<file path="config.mk">
export PLATFORM = ihp-sg13g2
export DESIGN_NAME = overlay_videogen
export DESIGN_NICKNAME = d
export VERILOG_FILES = /design/src/rtl/overlay_videogen.sv
export SDC_FILE = /design/constraint.sdc
export NUM_CORES = 1
export LEC_CHECK = 0
export BUFFER_PORTS_ARGS = -buffer_cell sg13g2_buf_2
export CORE_MARGIN = 20
export CORE_UTILIZATION = 50
export CTS_BUF_LIST = sg13g2_buf_16
export CTS_CLUSTER_DIAMETER = 80
export DETAILED_ROUTE_END_ITERATION = 8
export PLACE_DENSITY = 0.77
export SETUP_SLACK_MARGIN = 0.05
export SYNTH_ARGS = -nofsm -noshare
export SYNTH_HDL_FRONTEND = slang
export SYNTH_SLANG_ARGS = --single-unit
export TNS_END_PERCENT = 30
</file>
<file path="constraint.sdc">
create_clock -name clock -period 4.12 [get_ports clock]
set_input_delay 0.618 -clock clock [delete_from_list [all_inputs] [get_ports clock]]
set_output_delay 0.618 -clock clock [all_outputs]
set_load 0.01 [all_outputs]
</file>
<file path="src/rtl/overlay_videogen.sv">
// overlay_videogen: flashing measurement fields plus bitmap text rows for the lag-tester HDMI path.
// Sits between the timing generator and the TMDS encoder.
//
// Ports:
//   clock, reset_n          pixel clock, asynchronous active-low reset
//   frame_tick              one-cycle pulse at the first active pixel of each frame
//   de, vis_x, vis_y        active-video qualifier and visible-area coordinates
//   mode, arm               run mode (00 periodic, 01 continuous, 10 off, 11 single-shot), arm
//   field_x0/x1, field_y    field horizontal extent and per-field {start,end} vertical bands
//   text_x, text_y          text origin (text_x in scaled units)
//   h_shift, v_shift        text scaling
//   row_len, bitmap         per-row widths in bits and the packed MSB-first text bitmap
//   fg_rgb/bg_rgb/field_rgb colours
//   starttrigger, lit       trigger pulse and field-lit status
//   data, data_valid        pixel RGB and de, three cycles after the coordinates
module overlay_videogen #(
  parameter int unsigned TEXT_ROWS    = 4,
  parameter int unsigned LINE_BITS    = 512,
  parameter int unsigned NUM_FIELDS   = 3,
  parameter int unsigned FRAME_PERIOD = 32,
  parameter int unsigned ON_FRAMES    = 2,
  parameter int unsigned DITHER       = 1
) (
  input  logic                    clock,
  input  logic                    reset_n,
  input  logic                    frame_tick,
  input  logic                    de,
  input  logic [11:0]             vis_x,
  input  logic [11:0]             vis_y,
  input  logic [1:0]              mode,
  input  logic                    arm,
  input  logic [11:0]             field_x0,
  input  logic [11:0]             field_x1,
  input  logic [NUM_FIELDS*24-1:0] field_y,
  input  logic [11:0]             text_x,
  input  logic [11:0]             text_y,
  input  logic [1:0]              h_shift,
  input  logic [1:0]              v_shift,
  input  logic [TEXT_ROWS*12-1:0] row_len,
  input  logic [LINE_BITS-1:0]    bitmap,
  input  logic [23:0]             fg_rgb,
  input  logic [23:0]             bg_rgb,
  input  logic [23:0]             field_rgb,
  output logic                    starttrigger,
  output logic                    lit,
  output logic [23:0]             data,
  output logic                    data_valid
);

  localparam logic [1:0] ModePeriodic = 2'b00;
  localparam logic [1:0] ModeCont     = 2'b01;
  localparam logic [1:0] ModeOff      = 2'b10;
  localparam logic [1:0] ModeSingle   = 2'b11;

  typedef enum logic [1:0] {StWait, StOn, StDone} ss_state_e;

  // ---------------------------------------------------------------------------
  // Frame sequencer
  // ---------------------------------------------------------------------------
  ss_state_e   state_q, state_d;
  logic [5:0]  fc_q, fc_d, fc_cur;
  logic [2:0]  dith_q, dith_d;
  logic [5:0]  burst_q, burst_d;
  logic [1:0]  mode_q, mode_d;
  logic        arm_q, arm_d;
  logic        lit_q, lit_d;
  logic        trig_q, trig_d;
  logic        mode_change;
  logic [6:0]  period;

  assign mode_change = (mode != mode_q);
  // dith advances once per completed period, so successive periods grow by one frame.
  assign period = 7'(FRAME_PERIOD) + ((DITHER != 0) ? {4'b0, dith_q} : 7'd0);

  always_ff @(posedge clock or negedge reset_n) begin
    if (!reset_n) begin
      state_q <= StWait;
      fc_q    <= '0;
      dith_q  <= '0;
      burst_q <= '0;
      mode_q  <= ModePeriodic;
      arm_q   <= 1'b0;
      lit_q   <= 1'b0;
      trig_q  <= 1'b0;
    end else begin
      state_q <= state_d;
      fc_q    <= fc_d;
      dith_q  <= dith_d;
      burst_q <= burst_d;
      mode_q  <= mode_d;
      arm_q   <= arm_d;
      lit_q   <= lit_d;
      trig_q  <= trig_d;
    end
  end

  // Single-shot next state.
  always_comb begin
    state_d = state_q;
    unique case (state_q)
      StWait:  if (frame_tick && (mode == ModeSingle) && !mode_change && arm_q) state_d = StOn;
      StOn:    if (frame_tick && (mode == ModeSingle) && (burst_q == '0)) state_d = StDone;
      StDone:  state_d = StWait;
      default: state_d = StWait;
    endcase
    // Leaving single-shot, or entering it, always restarts from WAIT.
    if (frame_tick && ((mode != ModeSingle) || mode_change)) state_d = StWait;
  end

  // Sequencer outputs and counters.
  always_comb begin
    fc_d    = fc_q;
    fc_cur  = fc_q;
    dith_d  = dith_q;
    burst_d = burst_q;
    mode_d  = mode_q;
    arm_d   = arm_q;
    lit_d   = lit_q;
    trig_d  = 1'b0;
    if (arm && (state_q != StOn)) arm_d = 1'b1;
    if (frame_tick) begin
      mode_d = mode;
      unique case (mode)
        ModePeriodic: begin
          fc_cur = mode_change ? 6'd0 : fc_q;
          if (fc_cur == 6'd0) begin
            trig_d = 1'b1;
            lit_d  = 1'b1;
          end else if (fc_cur >= 6'(ON_FRAMES)) begin
            lit_d = 1'b0;
          end
          if ({1'b0, fc_cur} == period - 7'd1) begin
            fc_d   = '0;
            dith_d = dith_q + 3'd1;
          end else begin
            fc_d = fc_cur + 6'd1;
          end
        end
        ModeCont: begin
          fc_d   = '0;
          lit_d  = 1'b1;
          trig_d = 1'b1;
        end
        ModeOff: begin
          fc_d  = '0;
          lit_d = 1'b0;
        end
        ModeSingle: begin
          fc_d = '0;
          if (mode_change) begin
            lit_d = 1'b0;
            arm_d = 1'b0;
          end else begin
            unique case (state_q)
              StWait: begin
                if (arm_q) begin
                  trig_d  = 1'b1;
                  lit_d   = 1'b1;
                  burst_d = 6'(ON_FRAMES - 1);
                  arm_d   = 1'b0;
                end
              end
              StOn: begin
                if (burst_q == '0) lit_d = 1'b0;
                else               burst_d = burst_q - 6'd1;
              end
              default: ;
            endcase
          end
        end
      endcase
    end
  end

  assign starttrigger = trig_q;
  assign lit          = lit_q;

  // ---------------------------------------------------------------------------
  // Pixel pipeline
  // ---------------------------------------------------------------------------
  logic [11:0] x1_q, y1_q;
  logic        de1_q;
  logic        field2_q, bit2_q, de2_q;
  logic [23:0] data_q;
  logic        dv_q;

  logic [12:0] sx, row_h, row_top, row_bot, x13, y13, tx13;
  logic [11:0] len;
  logic [15:0] base, off_sel;
  logic        band_hit, field_hit, row_found, text_bit;
  logic [LINE_BITS-1:0] shifted;

  always_comb begin
    x13      = {1'b0, x1_q};
    y13      = {1'b0, y1_q};
    tx13     = {1'b0, text_x};
    sx       = x13 >> h_shift;
    row_h    = 13'd16 << v_shift;
    band_hit = 1'b0;
    for (int i = 0; i < int'(NUM_FIELDS); i++) begin
      if ((y1_q >= field_y[i*24+12 +: 12]) && (y1_q < field_y[i*24 +: 12])) band_hit = 1'b1;
    end
    field_hit = lit_q && (x1_q >= field_x0) && (x1_q < field_x1) && band_hit;

    // Rows are scanned in index order; the first hit claims the pixel.
    base      = '0;
    off_sel   = '0;
    row_found = 1'b0;
    row_top   = '0;
    row_bot   = '0;
    len       = '0;
    for (int r = 0; r < int'(TEXT_ROWS); r++) begin
      len     = row_len[r*12 +: 12];
      row_top = {1'b0, text_y} + 13'(r) * row_h;
      row_bot = row_top + row_h;
      if (!row_found && (y13 >= row_top) && (y13 < row_bot) &&
          (sx >= tx13) && (sx < tx13 + {1'b0, len})) begin
        row_found = 1'b1;
        off_sel   = base + {3'b0, sx - tx13};
      end
      base = base + {4'b0, len};
    end
    // A shift of LINE_BITS or more empties the vector, so out-of-range offsets read 0.
    shifted  = bitmap << off_sel;
    text_bit = row_found && shifted[LINE_BITS-1];
  end

  always_ff @(posedge clock or negedge reset_n) begin
    if (!reset_n) begin
      x1_q     <= '0;
      y1_q     <= '0;
      de1_q    <= 1'b0;
      field2_q <= 1'b0;
      bit2_q   <= 1'b0;
      de2_q    <= 1'b0;
      data_q   <= '0;
      dv_q     <= 1'b0;
    end else begin
      x1_q     <= vis_x;
      y1_q     <= vis_y;
      de1_q    <= de;
      field2_q <= field_hit;
      bit2_q   <= text_bit;
      de2_q    <= de1_q;
      dv_q     <= de2_q;
      if (!de2_q)        data_q <= '0;
      else if (field2_q) data_q <= field_rgb;
      else if (bit2_q)   data_q <= fg_rgb;
      else               data_q <= bg_rgb;
    end
  end

  assign data       = data_q;
  assign data_valid = dv_q;

endmodule

</file>
Yosys cells after proc, flatten, opt, wreduce, memory -nomap -nowiden --
Index checks and enable logic that the tools add are counted.
Operators by class: $add $sub $neg 21, $mul 1, div/mod/pow operators 0, order comparisons 22, eq/ne operators 16, shift-type cells 3, multiplexer cells 43, bitwise logic cells 1, reduce and logical (&&, ||, !) cells 43
Operators by type and width (count):
- $shl A512 B16 Y512 | 1
- $mux W24 | 3
- $add A12 B12 Y13 | 5
- $ge A12 B12 Y1 | 5
- $lt A12 B13 Y1 | 4
- $lt A13 B13 Y1 | 4
- $lt A12 B12 Y1 | 4
- $mux W16 | 3
- $add A12 B13 Y13 | 3
- $add A13 B13 Y13 | 3
- $ge A12 B13 Y1 | 3
- $logic_and A1 B1 Y1 | 28
- $mux W6 | 4
- $pmux W6 S2 | 2
- $mux W1 | 23
- $add A14 B13 Y15 | 1
- $add A12 B13 Y14 | 1
- $add A13 B12 Y14 | 1
- $add A13 B13 Y14 | 1
- $ge A13 B12 Y1 | 1
- $mul A2 B13 Y13 const A | 1
- $mux W13 | 1
- $shl A5 B2 Y13 const A | 1
- $shr A12 B2 Y13 | 1
- 32 further kinds | 46
Storage, ports and cells: register bits after elaboration 75, bits in latches 0, memory bits (writable) 0, bits in read-only memories 0, input bits 787, output and inout port bits 27, word-level logic and storage cells 166, memories kept 0

Depth between registers and ports, before layout --
Gate-level depths: netlist of the first run.
depth in word-level cells 27, depth in mapped cells 30, mapped depth without buffers 20

Worst setup path after synthesis of the first run --
No wires, ideal clock.
path type input to register, from in row_len[36], to reg bit2_q, arrival 3713 ps, data required time 3994 ps, path slack 281 ps, cell stages on the path 26, buffers on the path 7, cell sequence buf_8 > nand3_1 > a221oi_1 > o21ai_1 > buf_4 > a221oi_1 > buf_4 > mux2_2 > and2_1 > a221oi_1 > a221oi_1 > a22oi_1 > buf_4 > nor2_1 > a221oi_1 > buf_4 > buf_8 > buf_4 > mux2_1 > mux4_1 > a21oi_1 > nand4_1 > o21ai_1 > o21ai_1 > a221oi_1 > nor4_2
On the way: word-level cells in the longest chain between the ends 6, elaborated cells on any way between the ends 7
Ends and longest elaborated chain:
- start: declaration | RTL line 39 | input logic [TEXT_ROWS*12-1:0] row_len,
- $add A12 B12 Y13 (*) | RTL line 217 | (sx >= tx13) && (sx < tx13 + {1'b0, len})) begin
- $lt A13 B13 Y1 (*) | RTL line 217
- $logic_and A1 B1 Y1 (*) | RTL line 217
- $mux W16 | RTL line 216 | if (!row_found && (y13 >= row_top) && (y13 < row_bot) &&
- $shl A512 B16 Y512 | RTL line 224 | shifted = bitmap << off_sel;
- $logic_and A1 B1 Y1 (*) | RTL line 225 | text_bit = row_found && shifted[LINE_BITS-1];
- via text_bit | RTL line 190 | logic band_hit, field_hit, row_found, text_bit;
- end signal: assignment | RTL line 243 | bit2_q <= text_bit;
- end: declaration | RTL line 183 | logic field2_q, bit2_q, de2_q;
Mark *: on every way through the listed nets, which the timed path passes. The rest lies on a longest branch. A chain may end at the register's enable or synchronous reset.

Worst setup path in the final report of the first run --
from in v_shift[0], to reg bit2_q
On the way: word-level cells in the longest chain between the ends 27, elaborated cells on any way between the ends 43
Ends and longest elaborated chain:
- start: declaration | RTL line 38 | input logic [1:0] v_shift,
- $shl A5 B2 Y13 (*) | RTL line 198 | row_h = 13'd16 << v_shift;
- parallel branches: the longest is 25 deep, another holds $mul A2 B13 Y13
- $logic_and A1 B1 Y1 (*) | RTL line 225
- via text_bit | RTL line 190
Mark *: on every way through the listed nets, which the timed path passes.

==> impl_results.rst, run 1 <==
.. list-table::
   :header-rows: 1

   * - Metric
     - Value
   * - Clock tree root driver cell
     - sg13g2_buf_16
   * - Clock slew at reported path FFs
     - 0.03 ns
   * - Top-count cell post-synth
     - sg13g2_o21ai_1
   * - Routed length on Metal4
     - ~11000 µm
   * - Worst Hold Launch
     - de1_q
   * - Post-synthesis instance area
     - 0.0368 mm²
   * - Post-synthesis sequential element count
     - 75
   * - Largest stage delay on the critical path
     - about 0.25 ns
   * - Data required, critical path
     - 4.20 ns
   * - Simple-gate share of the synthesized area
     - 29.9%
   * - Number of cells on the worst reg-to-reg path
     - 27
   * - Failing checks
     - fanout limit
   * - Number of buffers created by CTS
     - 17
   * - Yosys warns
     - 1
   * - Start-to-end type of the worst setup path
     - in2reg
   * - Min-Delay Path Class
     - reg2reg
   * - Max-cap violations
     - 0
   * - Final Hold Violating Endpoints
     - 0
   * - Portion of the post-synthesis area used by sequential elements
     - 10.0%
   * - Most Frequent Cell on Critical Path
     - sg13g2_a221oi_1
   * - Ports
     - 814
   * - Source of the worst register-to-register timing path
     - x1_q[3]
   * - Area growth syn-to-layout
     - 29.6%
   * - Number of rows created at floorplan
     - 71
   * - Pins over their fanout limit
     - 1
   * - First-pass GRT wire length
     - 189000 µm
   * - Overall die height
     - 311 µm
   * - Post-route Metal2 wirelength
     - 58600 µm
   * - Setup repair after global routing missed its margin
     - yes
   * - Max VDD drop
     - about 0.003 V
   * - Dominant cell type by area after synthesis
     - sg13g2_dfrbpq_1
   * - Gp weighted congestion
     - 0.724
   * - Slowest cell on the critical path
     - sg13g2_a221oi_1
   * - Effective utilization at floorplan
     - 50.6%
   * - Area of the die
     - around 0.097 mm²
   * - Post-DP HPWL
     - around 120000 µm
   * - Antenna viol nets, final
     - 0
   * - Standby leakage power
     - 1870 nW
   * - Antenna diodes
     - 0
   * - CP arrival
     - 4.18 ns
   * - Worst reg2reg path endpoint
     - bit2_q
   * - Synth cell types
     - 41
   * - Total of endpoints with negative setup slack in the final report
     - 0
   * - Top FF cell, synth
     - sg13g2_dfrbpq_1
   * - Initial antenna violation count
     - 0
   * - Outcome
     - complete, but fails checks
   * - Min-Delay Endpoint
     - de2_q
   * - Post-synthesis instance total
     - 3121
   * - Layout cell share with drive strength beyond 1
     - 26.1%
   * - Detailed-route vias per instance
     - 6.44
   * - Pins Over Slew Limit
     - 0
   * - Synthesized-area fraction occupied by xor and xnor cells
     - 7.98%
   * - Die Wd
     - about 310 µm
   * - Cells on Worst Hold Path
     - 0
   * - Final layout net count
     - 5056
   * - Number of violations reported at the end of detailed-routing iteration 0
     - roughly 2200
   * - Launching element type of the critical path
     - primary input
   * - Maximum net fanout on the critical path
     - 8
   * - Crit end category
     - flop
   * - Tightest slew margin relative to the limit
     - 79.3%
   * - Number of optimization iterations in the first detailed-route pass
     - 5
   * - IO Port Bufs
     - 813
   * - Post-Layout Inst Area
     - 0.0476 mm²
   * - Final period utilization
     - 99.6%
   * - Routed wire length
     - 133000 µm
   * - Mux cell area share after synthesis
     - between 10 and 15%
   * - Post-synthesis compound-gate area fraction
     - 23.8%
   * - Synth area leaders
     - sg13g2_dfrbpq_1, sg13g2_mux2_1, sg13g2_o21ai_1
   * - Power density over the cells
     - 115 mW/mm²
   * - Commonest cells in the netlist
     - sg13g2_o21ai_1, sg13g2_nand2_1, sg13g2_nor2_1
   * - Routed via count
     - 27500
   * - Transition time at the pin with the least slew margin
     - 0.519 ns
   * - Total nets after synthesis
     - 3908
   * - CTS tree
     - done
   * - Buffer depth of the longest clock path
     - 2
   * - Top-area cell type share of the netlist area
     - 10.0%
   * - Largest net degree at the start of global routing
     - 17
   * - Metal3 wire length
     - 62200 µm
   * - Level count of the clock H-tree
     - 4
   * - CORE AREA
     - just over 0.07 mm²
   * - Final Critical Period
     - 4.10 ns
   * - Post-synthesis area per instance
     - 11.8 µm²
   * - Placed instance area
     - ~0.046 mm²
   * - Sum of overflow across all layers after global routing
     - 0
   * - Wire length per cell
     - 31.0 µm
   * - Max Clock Skew
     - 0.00644 ns
   * - Worst-skew pair later-pin latency
     - 0.22 ns
   * - Number of sinks driven by the clock tree
     - 75
   * - Reg-to-reg setup timing slack
     - 0.31 ns
   * - Number of well taps
     - 0
   * - Remaining design rule violation count
     - 0
   * - Number of global-route vias before repair
     - around 26000
   * - Sum of negative setup slack
     - 0 ns
   * - Total global-route track usage
     - ~17%
   * - Combinational family with the most area after synthesis
     - simple AND/OR/NAND/NOR gates
   * - Achievable Freq
     - 244 MHz
==> where the power goes <==
part | switching (W) | internal [W]
Combinational | 0.00181 | 0.00173
Clock | 0.000275 | 0.000598
Sequential | 0.0000333 | 0.00105
==> layout make-up <==
type / instances / area [µm²]
inverters: 151 / 842
clock buffers: 17 / 771
fillers: 4006 / 25000
clock inverters: 5 / 27.2
flip-flops and latches: 75 / 3670
repair buffers: 1502 / 14100
multi-input cells: 2522 / 28300
==> worst max-delay path, delay by kind of cell <==
| kind | cells | cell delay, ns |
|---|---|---|
| AND/OR/NAND/NOR | 9 | 1.17 |
| buffers and inverters | 9 | 0.88 |
| AO/OA/AOI/OAI | 9 | 1.25 |
| XOR/XNOR | 2 | 0.27 |
==> kinds of logic after synthesis <==
group | Yosys count
muxes | 250
DFF | 75
buffers and inverters | 524
xor gates and xnor gates | 202
and+or+nand+nor | 1222
AOI/OAI and AO/OA | 848
==> how the worst max path moves through the flow <==
| stage | cells after the start | endpoint | from | slack, ns |
|---|---|---|---|---|
| floorplan | 26 | bit2_q | row_len[36] | 0.28 |
| global placement | 26 | bit2_q | text_x[0] | -0.27 |
| detailed placement | 26 | bit2_q | text_x[0] | -0.38 |
| CTS | 28 | bit2_q | text_x[0] | 0.05 |
| global route | 27 | bit2_q | text_x[0] | -0.09 |
| finish | 29 | bit2_q | v_shift[0] | 0.02 |
==> per-layer routing <==
metal   vias to the layer above  share of wire, %  track usage, %
Metal5                        -              0.52           0.186
Metal4                       35               8.4            1.08
Metal3                     1550                47            28.6
Metal2                    12600                44            38.3
Metal1                    13300                 -               -
==> through the flow <==
stage / util (%) / setup slack, ns / hold WS, ns / total power, W / std cells
floorplan: - / 0.281 / 0.184 / 0.00338 / 3121
global placement: 63.1 / -0.271 / 0.187 / 0.00440 / 4198
detailed placement: 63.1 / -0.376 / 0.190 / 0.00444 / 4198
CTS: 64.3 / 0.0542 / 0.198 / 0.00536 / 4228
global route: 65.6 / -0.0927 / 0.204 / 0.00581 / 4272
finish: 65.6 / 0.0174 / 0.196 / 0.00550 / 4272
==> flip-flops by register name, summed over array words and instances (netlist names), 2 cells and up <==
name and flops:
burst_q 6, data 24, dith_q 3, fc_q 6, mode_q 2, state_q 2, x1_q 12, y1_q 12
==> layout by cell type (no fill, tap or decap), types with 67 or more instances in the layout <==
cell / n
sg13g2_xnor2_1: 152
sg13g2_a22oi_1: 90
sg13g2_o21ai_1: 351
sg13g2_inv_1: 147
sg13g2_nor2b_1: 89
sg13g2_nand2_1: 266
sg13g2_a21oi_1: 209
sg13g2_mux2_1: 200
sg13g2_a21o_1: 90
sg13g2_dfrbpq_1: 75
sg13g2_nand3_1: 99
sg13g2_and2_1: 111
sg13g2_buf_2: 915
sg13g2_nor2_1: 225
sg13g2_a221oi_1: 96
sg13g2_buf_1: 487
sg13g2_nand4_1: 67
sg13g2_nor3_1: 76
==> timing repair <==
action,in CTS,in global routing
pin swaps,7,79
endpoints found under the setup margin,1,1
cloned,0,0
resized for setup,8,84
setup buffers,8,45
hold buffers,0,0
Power figures use the tool's default switching activity.
==> run 2: changes to the inputs <==
--- a/config.mk
+++ b/config.mk
@@ -12,7 +12,7 @@
 export CTS_CLUSTER_DIAMETER = 80
 export DETAILED_ROUTE_END_ITERATION = 8
 export PLACE_DENSITY = 0.77
-export SETUP_SLACK_MARGIN = 0.05
+export SETUP_SLACK_MARGIN = 0.3
 export SYNTH_ARGS = -nofsm -noshare
 export SYNTH_HDL_FRONTEND = slang
 export SYNTH_SLANG_ARGS = --single-unit
==> impl_results.rst, run 2 (synthesis gave the netlist of run 1 again) <==
.. list-table::
   :header-rows: 1

   * - Metric
     - Value
   * - Metal3 wire length
     - 63200 µm (+1.7%)
   * - Ports
     - 814 (unchanged)
   * - Number of well taps
     - 0 (unchanged)
   * - Number of optimization iterations in the first detailed-route pass
     - 5 (unchanged)
   * - Sum of overflow across all layers after global routing
     - 0 (unchanged)
   * - Hold Slack
     - 0.192 ns (-0.00432 ns)
   * - Routed via count
     - 27400 (-0.25%)
   * - Antenna diodes
     - 0 (unchanged)
   * - Start-to-end type of the worst setup path
     - in2reg
   * - Timing endpoint of the critical path
     - bit2_q
   * - Most used cells in the layout excluding fill and tap cells
     - sg13g2_buf_2, sg13g2_buf_1, sg13g2_o21ai_1
   * - Remaining design rule violation count
     - 0 (unchanged)
   * - Number of violations reported at the end of detailed-routing iteration 0
     - 2069 (-6.2%)
   * - Buffer depth of the longest clock path
     - 2 (unchanged)
   * - Final Critical Period
     - 4.14 ns (+0.0329 ns)
   * - Max Clock Skew
     - 0.00752 ns (+0.00108 ns)
   * - Detailed-route vias per instance
     - 6.42 (-0.32%)
   * - Total of endpoints with negative setup slack in the final report
     - 1 (+1)
   * - Min-Delay Path Class
     - reg2reg
   * - Tightest slew margin relative to the limit
     - 76.3% (-3.0 points)
   * - Max VDD drop
     - 0.00386 V (+30%)
   * - Portion of total power attributed to the clock network
     - 15.5% (-0.4 points)
   * - Outcome
     - complete, but fails checks
   * - Routed wire length
     - 134000 µm (+1.0%)
   * - Source of the worst register-to-register timing path
     - y1_q[2]
   * - Number of standard cells in the layout, taps in and fillers out
     - 4275 (+0.070%)
   * - Largest net degree at the start of global routing
     - 17 (unchanged)
   * - Leading cell type in the layout, fill and taps excluded
     - sg13g2_buf_2
   * - Fill count
     - 4066 (+1.5%)
   * - Startpoint of the worst setup timing path
     - text_x[1]
   * - Slowest cell on the critical path
     - sg13g2_and4_1
   * - Gp weighted congestion
     - 0.715 (-1.3%)
   * - Number of sinks driven by the clock tree
     - 75 (unchanged)
   * - CORE AREA
     - 0.0727 mm² (unchanged)
   * - Area of the die
     - 0.0968 mm² (unchanged)
   * - Max-cap violations
     - 0 (unchanged)
   * - Post-DP HPWL
     - 118000 µm (+1.1%)
   * - Number of buffers created by CTS
     - 17 (unchanged)
   * - Worst reg2reg path endpoint
     - bit2_q
   * - Crit end category
     - flop
   * - First-pass GRT wire length
     - 192000 µm (+1.5%)
   * - Launching element type of the critical path
     - primary input
   * - Worst-skew pair later-pin latency
     - 0.22 ns (about the same)
   * - Max FFs per register
     - 24 (unchanged)
   * - Final period utilization
     - 100% (+0.80 points)
   * - Routed length on Metal4
     - 10300 µm (-6.9%)
   * - Sum of negative setup slack
     - -0.0155 ns (-0.0155 ns)
   * - Cell-internal power
     - 0.00342 W (+1.1%)
   * - Sw Ratio
     - 38.2% (-0.29 points)
   * - Total global-route track usage
     - 17.1% (+0.31 points)
   * - Maximum net fanout on the critical path
     - 7 (-1)
   * - Pins over their fanout limit
     - 1 (unchanged)
   * - Reg-to-reg setup timing slack
     - 0.31 ns (about the same)
   * - CTS tree
     - done
   * - CP arrival
     - 4.22 ns (+0.04 ns)
   * - Effective utilization at floorplan
     - 50.6% (unchanged)
   * - Final layout net count
     - 5059 (+0.059%)
   * - Achievable Freq
     - 242 MHz (-0.79%)
   * - Pins Over Slew Limit
     - 0 (unchanged)
   * - Number of rows created at floorplan
     - 71 (unchanged)
   * - Die Wd
     - 311 µm (unchanged)
   * - Antenna viol nets, final
     - 0 (unchanged)
   * - Clock slew at reported path FFs
     - 0.03 ns (about the same)
   * - Number of cells on the worst reg-to-reg path
     - 27 (unchanged)
   * - Data required, critical path
     - 4.21 ns (about the same)
   * - Final Hold Violating Endpoints
     - 0 (unchanged)
   * - Setup ws final
     - -0.0155 ns (-0.0329 ns)
   * - Uppermost layer routed
     - Metal5
   * - Largest stage delay on the critical path
     - 0.20 ns (-0.05 ns)
   * - IO Port Bufs
     - 813 (unchanged)
   * - Failing checks
     - fanout limit, setup timing
   * - Setup repair after global routing missed its margin
     - yes
   * - Post-route Metal2 wirelength
     - 59900 µm (+2.3%)
   * - Level count of the clock H-tree
     - 4 (unchanged)
   * - Overall die height
     - 311 µm (unchanged)
   * - Standby leakage power
     - 1850 nW (-0.84%)
   * - Placed Cells
     - 4197 (-0.024%)
   * - Share of total power in sequential cells
     - 19.6% (-0.2 points)
   * - Area growth syn-to-layout
     - 29.7% (about the same)
   * - Wire length per cell
     - 31.3 µm (+0.96%)
   * - Relative contribution of combinational cells to total power
     - 64.9% (+0.5 points)
   * - Number of buffers inserted for hold repair after clock tree synthesis
     - 0 (unchanged)
   * - Switching power
     - 0.00211 W (-0.11%)
   * - Clock tree root driver cell
     - sg13g2_buf_16
   * - Layout cell share with drive strength beyond 1
     - 26.0% (-0.042 points)
   * - Transition time at the pin with the least slew margin
     - 0.594 ns (+0.0746 ns)
   * - Power density over the cells
     - 116 mW/mm² (+0.61%)
   * - Number of global-route vias before repair
     - 25900 (+0.34%)
   * - Initial antenna violation count
     - 0 (unchanged)
==> run 2: changes by cell type in the layout (fill, tap and decap cells not counted), moves of 3 or more <==
cell           delta
sg13g2_buf_8      +9
sg13g2_nor3_1     +3
sg13g2_mux2_1     -3
sg13g2_buf_2      +8
sg13g2_mux2_2     +3
sg13g2_nor3_2     -3
sg13g2_buf_1      +6
sg13g2_buf_4     -20
==> run 2: critical path, delay by kind of cell <==
kind,cells,cell delay [ns]
compound gates,9,1.07
buf+inv,14,1.41
simple gates,9,0.97
mux,1,0.13
==> run 2: layout make-up <==
| type | instances | area (µm²) | area share (%) |
|---|---|---|---|
| clock inverters | 5 | 27.2 | 0.0571 |
| flip-flops and latches | 75 | 3670 | 7.71 |
| clock buffers | 17 | 771 | 1.62 |
| multi-input cells | 2522 | 28300 | 59.3 |
| inverters | 151 | 842 | 1.77 |
| repair buffers | 1505 | 14100 | 29.6 |
==> run 2: how the worst min path moves through the flow <==
stage / from / to / slack, ns / cells past startpoint
floorplan: de1_q / de2_q / 0.18 / 0
global placement: de1_q / de2_q / 0.19 / 0
detailed placement: de1_q / de2_q / 0.18 / 0
CTS: de1_q / de2_q / 0.19 / 0
global route: de1_q / de2_q / 0.20 / 0
finish: de1_q / de2_q / 0.19 / 0
==> run 2: layer usage <==
layer | global-route usage, % | vias up
Metal2 | 39.2 | 12600
Metal3 | 29.3 | 1468
Metal4 | 0.926 | 45
Metal1 | - | 13300
Metal5 | 0 | -
==> run 2: what timing repair did <==
| item | in CTS | in global routing |
|---|---|---|
| pin swaps | 63 | 42 |
| resized for setup | 60 | 23 |
| setup buffers | 37 | 19 |
| endpoints found under the setup margin | 1 | 1 |
==> run 2: stage by stage <==
step / total power [W] / setup WS [ns] / util [%] / cell area [µm²]
after floorplan: 0.00338 / 0.314 / - / 36800
after global routing: 0.00585 / -0.150 / 65.6 / 47700
after CTS: 0.00546 / 0.212 / 65.2 / 47400
after global placement: 0.00445 / -0.155 / 63.1 / 45900
final: 0.00554 / -0.0155 / 65.6 / 47700
after detailed placement: 0.00449 / -0.240 / 63.1 / 45900
==> run 2: power by group through the flow <==
stage               sequential [W]  combinational (W)  clock [W]
finish                     0.00109            0.00360   0.000857
global route               0.00109            0.00385   0.000905
CTS                        0.00109            0.00350   0.000876
detailed placement         0.00109            0.00340          0
global placement           0.00109            0.00336          0
floorplan                  0.00108            0.00230          0
==> run 3: changes to the inputs <==
==> constraint.sdc (replaced) <==
create_clock -name clock -period 3.9 [get_ports clock]
set_input_delay 0.585 -clock clock [delete_from_list [all_inputs] [get_ports clock]]
set_output_delay 0.585 -clock clock [all_outputs]
set_load 0.01 [all_outputs]
==> impl_results.rst, run 3 (synthesis gave the netlist of run 1 again) <==
.. list-table::
   :header-rows: 1

   * - Metric
     - Value
   * - Routed via count
     - 28200 (+2.7%)
   * - Number of rows created at floorplan
     - 71 (unchanged)
   * - Outcome
     - complete, but fails checks
   * - Number of buffers created by CTS
     - 17 (unchanged)
   * - Setup repair after global routing missed its margin
     - yes
   * - Max Clock Skew
     - 0.0234 ns (+0.0159 ns)
   * - Most used cells in the layout excluding fill and tap cells
     - sg13g2_buf_2, sg13g2_buf_1, sg13g2_o21ai_1
   * - Number of optimization iterations in the first detailed-route pass
     - 5 (unchanged)
   * - Die Wd
     - 311 µm (unchanged)
   * - Max FFs per register
     - 24 (unchanged)
   * - Sum of negative setup slack
     - -0.0995 ns (-0.0840 ns)
   * - Final layout net count
     - 5276 (+4.3%)
   * - Clock tree root driver cell
     - sg13g2_buf_16
   * - Overall die height
     - 311 µm (unchanged)
   * - Data required, critical path
     - 4.00 ns (-0.21 ns)
   * - Level count of the clock H-tree
     - 4 (unchanged)
   * - Crit path max-delay family
     - simple AND/OR/NAND/NOR gates
   * - Final Hold Violating Endpoints
     - 0 (unchanged)
   * - CORE AREA
     - 0.0727 mm² (unchanged)
   * - Sw Ratio
     - 38.3% (+0.16 points)
   * - Crit end category
     - flop
   * - Ports
     - 814 (unchanged)
   * - Min-Delay Path Class
     - reg2reg
   * - Clock slew at reported path FFs
     - 0.03 ns (about the same)
   * - Post-DP HPWL
     - 119000 µm (+1.0%)
   * - Cell-internal power
     - 0.00365 W (+6.7%)
   * - Placed Cells
     - 4426 (+5.5%)
   * - Number of well taps
     - 0 (unchanged)
   * - Final Critical Period
     - 4.00 ns
   * - CP arrival
     - 4.10 ns (-0.12 ns)
   * - Antenna viol nets, final
     - 0 (unchanged)
   * - Relative contribution of combinational cells to total power
     - 64.8% (about the same)
   * - Portion of total power attributed to the clock network
     - 15.8% (+0.3 points)
   * - Number of buffers inserted for hold repair after clock tree synthesis
     - 0 (unchanged)
   * - Leading cell type in the layout, fill and taps excluded
     - sg13g2_buf_2
   * - Launching element type of the critical path
     - primary input
   * - Final period utilization
     - 103%
   * - Number of global-route vias before repair
     - 26600 (+2.6%)
   * - Standby leakage power
     - 1780 nW (-3.9%)
   * - Total global-route track usage
     - 17.2% (+0.11 points)
   * - Number of violations reported at the end of detailed-routing iteration 0
     - 2319 (+12%)
   * - Gp weighted congestion
     - 0.716 (+0.14%)
   * - Wire length per cell
     - 30.0 µm (-4.3%)
   * - Power density over the cells
     - 120 mW/mm² (+3.4%)
   * - Antenna diodes
     - 0 (unchanged)
   * - Sum of overflow across all layers after global routing
     - 0 (unchanged)
   * - Detailed-route vias per instance
     - 6.27 (-2.3%)
   * - Buffer depth of the longest clock path
     - 2 (unchanged)
   * - Max-cap violations
     - 0 (unchanged)
   * - Number of standard cells in the layout, taps in and fillers out
     - 4492 (+5.1%)
   * - Largest stage delay on the critical path
     - 0.26 ns (+0.06 ns)
   * - First-pass GRT wire length
     - 194000 µm (+0.76%)
   * - Routed wire length
     - 135000 µm (+0.56%)
   * - Slowest cell on the critical path
     - sg13g2_nor4_2
   * - Tightest slew margin relative to the limit
     - 79.5% (+3.2 points)
   * - IO Port Bufs
     - 813 (unchanged)
   * - Worst-skew pair later-pin latency
     - 0.23 ns (about the same)
   * - CP Buf/Inv Count
     - 6 (-8)
   * - Total of endpoints with negative setup slack in the final report
     - 1 (unchanged)
   * - Achievable Freq
     - 250 MHz
   * - Failing checks
     - fanout limit, setup timing
   * - Largest net degree at the start of global routing
     - 17 (unchanged)
   * - Area of the die
     - 0.0968 mm² (unchanged)
   * - Effective utilization at floorplan
     - 50.6% (unchanged)
   * - Start-to-end type of the worst setup path
     - in2reg
   * - Switching power
     - 0.00227 W (+7.4%)
   * - Max VDD drop
     - 0.00381 V (-1.4%)
   * - Initial antenna violation count
     - 0 (unchanged)
   * - Maximum net fanout on the critical path
     - 7 (unchanged)
   * - Number of sinks driven by the clock tree
     - 75 (unchanged)
   * - Transition time at the pin with the least slew margin
     - 0.514 ns (-0.0801 ns)
   * - Setup ws final
     - -0.0995 ns (-0.0840 ns)
   * - Area growth syn-to-layout
     - 34.1%
   * - CTS tree
     - done
   * - Layout cell share with drive strength beyond 1
     - 25.2% (-0.77 points)
   * - Share of total power in sequential cells
     - 19.4% (-0.2 points)
   * - Pins Over Slew Limit
     - 0 (unchanged)
   * - Remaining design rule violation count
     - 0 (unchanged)
   * - Pins over their fanout limit
     - 1 (unchanged)
==> run 3: cell type report <==
type | count | area [µm²]
Clock buffer | 17 | 771
Sequential cell | 75 | 3670
Clock inverter | 5 | 27.2
Fill cell | 3950 | 23300
Timing Repair Buffer | 1722 | 15700
Inverter | 151 | 842
Multi-Input combinational cell | 2522 | 28300
==> run 3: path summary, 6_finish.rpt <==
kind	start	to	slack, ns	depth (start not counted)
min reg2reg	de1_q	de2_q	0.20	0
min	de1_q	de2_q	0.20	0
max	row_len[12]	bit2_q	-0.1	25
min in group asynchronous	reset_n	x1_q[7]	0.59	1
max in group asynchronous	reset_n	y1_q[4]	2.38	4
max reg2reg	x1_q[1]	bit2_q	0.18	23
==> run 3: what timing repair did <==
item / 4_1_cts / 5_1_grt
pin swaps: 39 / 47
gates resized for setup: 45 / 28
endpoints found under the setup margin: 1 / 1
setup buffers: 26 / 18
endpoints found under the hold margin: 0 / 0
==> run 3: routing by layer <==
metal	track usage (%)	vias up	wire length (µm)
Metal5	0.0877	-	553
Metal4	1.06	47	10300
Metal3	29.5	1524	63400
Metal2	39.2	12800	60400
Metal1	-	13800	-
==> run 3: power groups by stage <==
| stage | logic (W) | registers, W | clock network, W |
|---|---|---|---|
| after floorplan | 0.00247 | 0.00114 | 0 |
| after global placement | 0.00359 | 0.00115 | 0 |
| after detailed placement | 0.00365 | 0.00116 | 0 |
| after CTS | 0.00372 | 0.00115 | 0.000956 |
| after global routing | 0.00412 | 0.00115 | 0.000987 |
| final | 0.00384 | 0.00115 | 0.000936 |
==> run 3: metrics by stage <==
step                      util, %  cell area, µm²  hold WS (ns)  setup slack [ns]  power (W)
after detailed placement     65.5           47600         0.184            -0.567    0.00481
after global routing         67.9           49300         0.231            -0.246    0.00626
after global placement       65.5           47600         0.184            -0.369    0.00475
after CTS                    67.4           49000         0.203           -0.0445    0.00583
final                        67.9           49300         0.198           -0.0995    0.00592
after floorplan                 -           37000         0.184             0.229    0.00361
